$ cat config.mk
export PLATFORM = asap7
export DESIGN_NAME = branch_sequencer
export DESIGN_NICKNAME = d
export VERILOG_FILES = /design/src/rtl/branch_sequencer.sv
export SDC_FILE = /design/constraint.sdc
export NUM_CORES = 1
export LEC_CHECK = 0
export ABC_AREA = 1
export BUFFER_PORTS_ARGS = -buffer_cell BUFx2_ASAP7_75t_R
export CORE_MARGIN = 1
export CORE_UTILIZATION = 30
export CORNER = BC
export DETAILED_ROUTE_END_ITERATION = 10
export PLACE_DENSITY = 0.73
export SETUP_SLACK_MARGIN = 20.0
export SYNTH_ARGS = -nofsm -noshare
export SYNTH_HDL_FRONTEND = slang
export SYNTH_SLANG_ARGS = --single-unit
$ cat constraint.sdc
# times in ps, capacitances in fF
create_clock -name clk -period 165 [get_ports clk]
set_clock_uncertainty 15 [all_clocks]
set_input_delay 16.5 -clock clk [delete_from_list [all_inputs] [get_ports clk]]
set_output_delay 16.5 -clock clk [all_outputs]
set_load 10 [all_outputs]
$ cat src/rtl/branch_sequencer.sv
// branch_sequencer: T3..T6 control sequencing for conditional branches (brzr/brnz/brpl/brmi).
// Define BRANCH_SEQ_STATS_EN to add saturating taken/not-taken counters.
module branch_sequencer #(
    parameter int                  OPCODE_W  = 5,
    parameter logic [OPCODE_W-1:0] BR_OPCODE = 5'b10010,
    parameter int                  C2_LSB    = 19
) (
    input  logic        clk,
    input  logic        clr,
    input  logic        start,
    input  logic [31:0] ir,
    input  logic        con_out,
    output logic        busy,
    output logic        gra,
    output logic        r_out,
    output logic        con_in,
    output logic        pc_out,
    output logic        y_in,
    output logic        c_out,
    output logic        alu_add,
    output logic        z_in,
    output logic        zlow_out,
    output logic        pc_in,
    output logic        done,
    output logic        taken,
    output logic        err
`ifdef BRANCH_SEQ_STATS_EN
    ,
    output logic [15:0] taken_cnt,
    output logic [15:0] not_taken_cnt
`endif
);
    typedef enum logic [2:0] {IDLE, T3, T4, T5, T6} state_t;
    state_t state, state_nxt;
    logic   is_br;
    // The condition field reaches the CON FF through IR; the sequencer only strobes it.
    logic   unused_ir;
    assign unused_ir = ^{ir, ir[C2_LSB+1:C2_LSB]};
    assign is_br     = ir[31 -: OPCODE_W] == BR_OPCODE;
    always_ff @(posedge clk or posedge clr) begin
        if (clr) begin
            state <= IDLE;
            taken <= 1'b0;
            err   <= 1'b0;
        end else begin
            state <= state_nxt;
            err   <= state == IDLE && start && !is_br;
            if (state == T6) taken <= con_out;
        end
    end
    always_comb begin
        state_nxt = IDLE;
        case (state)
            IDLE:    state_nxt = start && is_br ? T3 : IDLE;
            T3:      state_nxt = T4;
            T4:      state_nxt = T5;
            T5:      state_nxt = T6;
            default: state_nxt = IDLE;
        endcase
    end
    assign busy     = state != IDLE;
    assign gra      = state == T3;
    assign r_out    = state == T3;
    assign con_in   = state == T3;
    assign pc_out   = state == T4;
    assign y_in     = state == T4;
    assign c_out    = state == T5;
    assign alu_add  = state == T5;
    assign z_in     = state == T5;
    assign zlow_out = state == T6;
    assign done     = state == T6;
    assign pc_in    = state == T6 && con_out;
`ifdef BRANCH_SEQ_STATS_EN
    always_ff @(posedge clk or posedge clr) begin
        if (clr) begin
            taken_cnt     <= '0;
            not_taken_cnt <= '0;
        end else if (state == T6) begin
            if (con_out && taken_cnt != 16'hFFFF) taken_cnt <= taken_cnt + 16'd1;
            if (!con_out && not_taken_cnt != 16'hFFFF) not_taken_cnt <= not_taken_cnt + 16'd1;
        end
    end
`endif
endmodule

Yosys cells after proc, flatten, opt, wreduce, memory -nomap -nowiden. Index checks and enable logic that the tools add are counted.

Register bits after elaboration: 5. Word-level logic and storage cells: 17.

Equality and inequality tests: 5. Reductions and logical operators: 7. Multiplexer cells: 2.

Operators with widths (count): $pmux 3 s4 (1); $eq 3x2->1 const B (2); $eq 5x5->1 const B (1); $logic_and 1x1->1 (4); $eq 3x1->1 const B (1); $eq 3x3->1 const B (1); $logic_not 3->1 (1); $reduce_bool 3->1 (1); $logic_not 1->1 (1); $mux 1 (1).

Logic depth before layout (Yosys ltp). Gate-level depths: netlist (run 1).

Word-level depth: 4. Depth in mapped cells: 5.

Least setup slack after synthesis (run 1). No wires, ideal clock.

Path type: register -> output. Start point: register state[1]. End point: output zlow_out. Stages on the path, launching flop included: 5. Path buffers: 1. Arrival: 157.2 ps. Data required time: 133.5 ps. Path slack: -23.7 ps. Path through: DFFASRHQNx1 -> NAND2x2 -> OR2x2 -> INVx1 -> BUFx2.

Longest elaborated chain between the ends: 1.

Ends and longest elaborated chain: start: declaration (line 34) `state_t state, state_nxt;`; start signal: assignment (line 46) `state <= state_nxt;`; $eq 3x3->1; end: declaration (line 22) `output logic zlow_out,`.

Every way passes these cells.

Worst setup path in the final report (run 1).
Start point: register state[1]. End point: output pc_out.

Longest elaborated chain between the ends: 1.

Ends and longest elaborated chain: $eq 3x2->1 (line 65) `assign pc_out = state == T4;`; end: declaration (line 17) `output logic pc_out,`.

Every way passes these cells.

==> results of run 1 <==
## metal layers
metal / wire (um) / up-vias / part of all wire
M7: 0 / - / 0
M1: - / 188 / -
M2: 31 / 212 / 0.27
M4: 12 / 14 / 0.10
M3: 65 / 30 / 0.56
M5: 6 / 0 / 0.052
M6: 0 / 0 / 0
## cell families (layout without fill, tap and decap cells)
group                  Yosys count  after routing
AOI/OAI and AO/OA                3              3
buffers and inverters           18             57
DFF                              5              5
other                            1              5
and+or+nand+nor                 13             13
## placed cells by master, fill, tap and decap left out
master and n:
NAND3x1 1, BUFx3 11, INVx2 3, BUFx2 20
BUFx12f 3, AND3x4 3, NOR2x2 3, BUFx6f 11
TIEHIx1 5, INVx5 1, NAND2x2 2, OR2x6 2
OAI21x1 3, DFFASRHQNx1 5, NOR2x1 2, INVx3 1
INVx1 7
## registers in the layout, indices dropped and copies added (netlist names)
register and count:
state 3, taken 1, err 1
## timing repair
| item | CTS | global route |
|---|---|---|
| resized for setup | 37 | 4 |
| endpoints found under the hold margin | 8 | 0 |
| hold buffers | 6 | 0 |
| endpoints found under the setup margin | 12 | 14 |
| pin swaps | 6 | 5 |
| setup buffers | 7 | 4 |
## how the worst min path moves through the flow
stage	to	from	slack, ps	cells after the start
after global routing	err$_DFF_PP0_	start	3	4
after detailed placement	err$_DFF_PP0_	clr	10	2
final	state[2]$_DFF_PP0_	clr	2	4
after CTS	err$_DFF_PP0_	clr	2	4
after floorplan	err$_DFF_PP0_	clr	-0.7	1
after global placement	err$_DFF_PP0_	clr	11	2
## metrics by stage
stage / cell area [sq um] / hold slack, ps / worst slack, ps / total power [mW]
floorplan: 5.95 / -0.707 / 11.8 / 0.433
finish: 10.8 / 1.78 / -10.5 / 0.695
global placement: 7.73 / 10.6 / 7.11 / 0.461
global route: 10.8 / 2.52 / -15.2 / 0.715
CTS: 10.1 / 2.24 / -9.54 / 0.629
detailed placement: 7.73 / 10.5 / 5.75 / 0.462
## power by group through the flow
stage               registers, mW  clock network [mW]  logic (mW)
floorplan                  0.0905                   0       0.343
global placement           0.0883                   0       0.373
detailed placement         0.0887                   0       0.374
CTS                        0.0834              0.0508       0.495
global route               0.0848              0.0543       0.576
finish                     0.0835              0.0505       0.561
## area by class of cell
type | count | area, sq um
timing repair buffer | 41 | 4.52
multi-input combinational | 16 | 2.38
sequential | 5 | 1.90
inverter | 12 | 0.656
tap | 28 | 0.816
tie | 5 | 0.219
fill | 76 | 4.53
clock buffer | 4 | 0.292
## worst max-delay path: stages (launching register included)
cell and delay (ps):
DFFASRHQNx1 48, BUFx3 21, INVx3 7, AND3x4 22, BUFx6f 18
==> results_dict.tcl, run 1 <==
set metrics [dict create \
    outcome "finished, violations left" \
    failed_checks "negative setup slack" \
    synth_warnings 1 \
    hold_viol_final 0 \
    crit_start "state[1]$_DFF_PP0_" \
    crit_required_ps 134 \
    synth-simple-area-share 0.349 \
    ioPinCount 50 \
    dominantRegCellSynth "DFFASRHQNx1" \
    clk_path_buf_depth 2 \
    ant_nets 0 \
    n_antenna_cell 0 \
    path_clk_slew_ps 9 \
    start_util 0.330 \
    cellPowerDensity_mw_per_mm2 64500 \
    numCtsBuffers 3 \
    wl_per_cell_um 1.05 \
    drt_iter0_drc 1 \
    cts_sinks 5 \
    synthXorXnorAreaFrac 0 \
    path_max_fanout 4 \
    ys_types 14 \
    final_layout_size_suffix_gt1_frac 0.723 \
    htree_levels 1 \
    drt_wl_total_um 116 \
    ys_ff_latch 5 \
    core_area_sq_um 15.3 \
    routed_via_density 4.00 \
    drcViolationCount 0 \
    tns_ps -87.9 \
    synthTopCellsByArea "DFFASRHQNx1 (37%), BUFx2 (8.6%), AND3x4 (8.1%)" \
    rsz0062_at_grt "yes" \
    cap_violations 0 \
    grt_pass1_wl_um 188 \
    first_pass_iters 4 \
    r2r_cells 7 \
    drv_slew 0 \
    synth-seq-area-share 0.375 \
    r2r_start "state[0]$_DFF_PP0_" \
    worstSetupStartpointType "flip-flop" \
    layoutNonFillerInstCount 111 \
    power.share.combinational 0.807 \
    die_w_um 6.11 \
    period_minus_slack_ps 176 \
    clock_latency_ps 26 \
    die_area_sq_um 37.3 \
    cp-end-kind "output pin" \
    worst_slack_ps -10.5 \
    cp.arrival_ps 144 \
    synth_compound_area_frac 0.0692 \
    cts_tree "built" \
    grtUsageTotal 0.0434 \
    grt_util_m2 0.0645 \
    final-setup-viol-count 12 \
    worst_pin_slew_ps 35.4 \
    grt_pass1_vias 476 \
    r2r-end "state[0]$_DFF_PP0_" \
    peakVddDrop_uv 11700 \
    worstHoldPathType "input pin to async pin" \
    rows 14 \
    cts_root_buf "BUFx2" \
    globalRoutem3Util 0.0899 \
    synth_comb_area_leader "simple AND/OR/NAND/NOR gates" \
    critPathCapture "pc_out" \
    gp_congestion 0.473 \
    switching_share 0.475 \
    grt.busiest_layer "M3" \
    relSlewSlack 0.889 \
    die_y_um 6.11 \
    synthToLayoutAreaGrowth_pct 113 \
    synth_common_cells "INVx1 (9), BUFx2 (6), DFFASRHQNx1 (5)" \
    synthArstFlopShare 1.00 \
    p_switching_mw 0.330 \
    p_int_mw 0.365 \
    cellLeakagePower_nw 7.61 \
    grt_max_degree 6 \
    port_buffers 22 \
    r2r_slack_ps 8 \
    pwr-share-clk 0.073 \
    period_share 1.06 \
    fmax_mhz 5700 \
    vias 444 \
    use_m4 0.0307 \
    syn_area_sq_um 5.06 \
    layout.nets 120 \
    crit_type "flip-flop to output pin" \
    yosys.area_share.adder 0 \
    hpwlAfterDp_um 77.4 \
    gr-total-overflow 0 \
    p_seq_frac 0.120 \
    dp.cells 90 \
    synth_area_per_cell_sq_um 0.126 \
    synth_top_cell_area_share 0.375 \
    synthMostInstantiatedCell "INVx1" \
    post-route-util 0.704 \
    synth_top_area_cell "DFFASRHQNx1" \
    syn_inst 40 \
]
(Power assumes the default switching activity.)
==> run 2: changes to the inputs <==
- PLACE_DENSITY: 0.73 -> 0.84
==> results_dict.tcl, run 2 (synthesis results as in run 1) <==
set metrics [dict create \
    rsz0062_at_grt "yes" \
    cap_violations 0 \
    die_w_um 6.11 \
    numCtsBuffers 3 \
    switching_share 0.483 \
    cts_root_buf "BUFx2" \
    layout.nets 122 \
    wl_per_cell_um 1.03 \
    fin_total_pwr_mw 0.677 \
    peakVddDrop_uv 14000 \
    drt_wl_total_um 116 \
    pwr-share-clk 0.075 \
    fmax_mhz 5710 \
    n_fill_cell 75 \
    cellLeakagePower_nw 7.75 \
    failed_checks "negative setup slack" \
    power.share.combinational 0.799 \
    vias 456 \
    hold_viol_final 0 \
    start_util 0.330 \
    outcome "finished, violations left" \
    cts_tree "built" \
    clk_path_buf_depth 2 \
    layout_commonest_cell "BUFx2" \
    grt_max_degree 6 \
    cts_sinks 5 \
    crit_type "flip-flop to output pin" \
    clock_latency_ps 26 \
    core_area_sq_um 15.3 \
    p_switching_mw 0.327 \
    placed_cell_area_sq_um 7.73 \
    dp.cells 90 \
    path_clk_slew_ps 9 \
    drv_slew 0 \
    regArea_sq_um 1.90 \
    drcViolationCount 0 \
    cp.arrival_ps 144 \
    max_flop_register "state" \
    grtUsageTotal 0.0422 \
    routed_via_density 4.04 \
    synthToLayoutAreaGrowth_pct 114 \
    hpwlAfterDp_um 81.6 \
    layout_common_cells "BUFx2 (20), BUFx3 (13), BUFx6f (11)" \
    worstHoldPathType "input pin to async pin" \
    die_y_um 6.11 \
    period_minus_slack_ps 175 \
    multi_input_area_sq_um 2.38 \
    grt_pass1_vias 509 \
    cp-end-kind "output pin" \
    slowest_stage "DFFASRHQNx1" \
    p_int_mw 0.350 \
    ioPinCount 50 \
    relSlewSlack 0.880 \
    crit_chain "BUFx3 > INVx3 > AND3x4 > BUFx6f" \
    period_share 1.06 \
    path_max_fanout 4 \
    ant_nets 0 \
    final-setup-viol-count 12 \
    crit_required_ps 134 \
    rows 14 \
    cp_slowest_stage_delay_ps 50 \
    grt_pass1_wl_um 184 \
    pre_cts_ws_ps 4.68 \
    port_buffers 22 \
    largest_registers "state: 3 flops, err: 1 flops, taken: 1 flops" \
    largest_reg_flops 3 \
    die_area_sq_um 37.3 \
    worst_slack_ps -10.2 \
    worstSetupStartpointType "flip-flop" \
    cellPowerDensity_mw_per_mm2 62600 \
    worst_pin_slew_ps 38.3 \
    htree_levels 1 \
    p_seq_frac 0.126 \
    drt_iter0_drc 1 \
    final_layout_size_suffix_gt1_frac 0.741 \
    design_area_sq_um 10.8 \
    first_pass_iters 2 \
    n_antenna_cell 0 \
    gr-total-overflow 0 \
    layoutNonFillerInstCount 113 \
    gp_congestion 0.503 \
]
[run 2: layout make-up]
type / instances / share of cell area
well taps: 28 / 0.0755
tie cells: 5 / 0.0202
multi-input cells: 16 / 0.220
repair buffers: 43 / 0.420
clock buffers: 4 / 0.0270
inverters: 12 / 0.0620
flip-flops and latches: 5 / 0.175
[run 2: power by group through the flow]
| stage | clock [mW] | combinational (mW) | sequential, mW |
|---|---|---|---|
| 6_report | 0.0506 | 0.541 | 0.0853 |
| 5_1_grt | 0.0538 | 0.553 | 0.0862 |
| 4_1_cts | 0.0507 | 0.502 | 0.0844 |
| 3_5_place_dp | 0 | 0.372 | 0.0879 |
| 3_3_place_gp | 0 | 0.370 | 0.0873 |
| 2_1_floorplan | 0 | 0.343 | 0.0905 |
[run 2: worst paths after layout]
check / to / depth (start not counted) / slack [ps] / start
max: c_out / 4 / -10 / state[1]$_DFF_PP0_
min: state[0]$_DFF_PP0_ / 4 / 2 / clr
max reg2reg: state[1]$_DFF_PP0_ / 5 / 10 / state[1]$_DFF_PP0_
min reg2reg: taken$_DFFE_PP0P_ / 3 / 31 / taken$_DFFE_PP0P_
max in group asynchronous: state[1]$_DFF_PP0_ / 4 / 122 / clr
min in group clk: err$_DFF_PP0_ / 4 / 3 / start
[run 2: stage by stage]
stage / utilization / hold slack, ps / setup TNS (ps)
floorplan: - / -0.707 / 0
global placement: 0.505 / 10.6 / 0
detailed placement: 0.505 / 10.9 / 0
CTS: 0.665 / 1.92 / -92.4
global route: 0.707 / 1.25 / -141
finish: 0.707 / 1.78 / -88.1
[run 2: per-layer routing]
| layer | vias to the layer above | track usage | routed length [um] |
|---|---|---|---|
| M7 | - | 0 | 0 |
| M6 | 0 | 0 | 0 |
| M5 | 0 | 0.0376 | 10 |
| M4 | 14 | 0.0366 | 16 |
| M3 | 28 | 0.0917 | 60 |
| M2 | 222 | 0.0433 | 29 |
| M1 | 192 | - | - |
[run 2: timing repair]
action                                  CTS  global route
cloned                                    0             0
endpoints found under the setup margin   12            14
resized for setup                        32             9
endpoints found under the hold margin     8             0
pin swaps                                 6             5
setup buffers                            11             2
hold buffers                              6             0
[run 2: critical path: cells and delay by family, from the launching register on]
family / cells / cell delay [ps]
flip-flops: 1 / 50
buffers and inverters: 3 / 43
AND/OR/NAND/NOR: 1 / 22
==> run 3: changes to the inputs <==
- CAP_MARGIN: default -> 0
- PLACE_DENSITY: 0.84 -> default
- PLACE_DENSITY_LB_ADDON: default -> 0.12
==> results_dict.tcl, run 3 (synthesis results as in run 1) <==
set metrics [dict create \
    cts_root_buf "BUFx2" \
    clock_latency_ps 26 \
    r2r-end "state[1]$_DFF_PP0_" \
    drt_wl_total_um 103 \
    cellLeakagePower_nw 7.90 \
    die_area_sq_um 37.3 \
    fmax_mhz 5700 \
    path_clk_slew_ps 9 \
    rsz0062_at_grt "yes" \
    m4_length_um 18 \
    m3_length_um 44 \
    start_util 0.330 \
    min_to "err$_DFF_PP0_" \
    drv_slew 0 \
    ioPinCount 50 \
    first_pass_iters 2 \
    min_from "start" \
    layout.nets 118 \
    die_y_um 6.11 \
    failed_checks "negative setup slack" \
    regArea_sq_um 1.90 \
    tns_ps -91.3 \
    path_max_fanout 4 \
    die_w_um 6.11 \
    layout_common_cells "BUFx2 (20), BUFx6f (9), BUFx3 (9)" \
    clk_path_buf_depth 2 \
    grtUsageTotal 0.0397 \
    hpwlAfterDp_um 74.1 \
    r2r_slack_ps 8 \
    relSlewSlack 0.880 \
    largest_registers "state: 3 flops, err: 1 flops, taken: 1 flops" \
    topRoutingLayerUsed "M5" \
    grt_pass1_vias 440 \
    cts_sinks 5 \
    grt_max_degree 7 \
    ant_nets 0 \
    cp-end-kind "output pin" \
    hold_ws_ps 2.01 \
    largest_reg_flops 3 \
    design_area_sq_um 10.8 \
    max_flop_register "state" \
    pre_cts_ws_ps 4.30 \
    drt_iter0_drc 1 \
    cap_violations 0 \
    worst_pin_slew_ps 38.2 \
    grt_pass1_wl_um 171 \
    worstHoldPathType "input pin to flip-flop" \
    final-setup-viol-count 12 \
    hold_viol_final 0 \
    n_antenna_cell 0 \
    drcViolationCount 0 \
    outcome "finished, violations left" \
    synthToLayoutAreaGrowth_pct 114 \
    r2r_start "state[1]$_DFF_PP0_" \
    cp.arrival_ps 144 \
    period_minus_slack_ps 175 \
    m2Wirelength_um 32 \
    rows 14 \
    cellPowerDensity_mw_per_mm2 63200 \
    vias 434 \
    numCtsBuffers 3 \
    gp_congestion 0.465 \
    final_layout_size_suffix_gt1_frac 0.728 \
    crit_required_ps 134 \
    worst_slack_ps -10.4 \
    core_area_sq_um 15.3 \
    cts_tree "built" \
    n_fill_cell 82 \
    whs_path_depth 4 \
    placed_cell_area_sq_um 7.64 \
    wl_per_cell_um 0.945 \
    crit_type "flip-flop to output pin" \
    r2r_cells 5 \
    layout_commonest_cell "BUFx2" \
    gr-total-overflow 0 \
    port_buffers 22 \
    routed_via_density 3.98 \
    htree_levels 1 \
    period_share 1.06 \
    worstSetupStartpointType "flip-flop" \
    fin_total_pwr_mw 0.685 \
    peakVddDrop_uv 17300 \
    multi_input_area_sq_um 2.38 \
]
run 3: worst max-delay path, cell delays in order, from the launching register on:
cell	delay (ps)
DFFASRHQNx1	51
BUFx3	20
INVx3	6
AND3x4	21
BUFx6f	17
run 3: final cells by class:
class	count	share of cell area
inverter	12	0.0618
timing repair buffer	39	0.422
multi-input combinational	16	0.219
tap	28	0.0753
tie	5	0.0202
sequential	5	0.175
clock buffer	4	0.0269
run 3: repair_timing:
| item | 4_1_cts | 5_1_grt |
|---|---|---|
| endpoints found under the hold margin | 8 | 0 |
| resized for setup | 32 | 11 |
| setup endpoints to repair | 12 | 14 |
| pin swaps | 6 | 4 |
| setup buffers | 9 | 1 |
| hold buffers | 6 | 0 |
run 3: how the worst max path moves through the flow:
stage                                  start  endpoint  slack (ps)  cells past startpoint
after floorplan           state[1]$_DFF_PP0_  zlow_out          12                      4
after global placement    state[1]$_DFF_PP0_     pc_in           4                      4
after detailed placement  state[1]$_DFF_PP0_     pc_in           4                      4
after CTS                 state[1]$_DFF_PP0_  zlow_out         -10                      4
after global routing      state[1]$_DFF_PP0_   alu_add         -16                      4
final                     state[1]$_DFF_PP0_   alu_add         -10                      4
run 3: report_power, final:
part	leakage [nW]	internal (mW)	switching (mW)	total (mW)
combinational	7.17	0.260	0.291	0.551
clock	0.174	0.0317	0.0184	0.0502
sequential	0.553	0.0686	0.0157	0.0843
total	7.90	0.360	0.325	0.685
run 3: metal layers:
| layer | track usage | vias up |
|---|---|---|
| M1 | - | 184 |
| M2 | 0.0613 | 211 |
| M3 | 0.0674 | 28 |
| M4 | 0.0378 | 11 |
| M5 | 0.0340 | 0 |
| M6 | 0 | 0 |
| M7 | 0 | - |
run 3: stage by stage:
stage | util | cells
detailed placement | 0.499 | 89
floorplan | - | 44
global route | 0.709 | 109
finish | 0.709 | 109
global placement | 0.499 | 89
CTS | 0.651 | 108
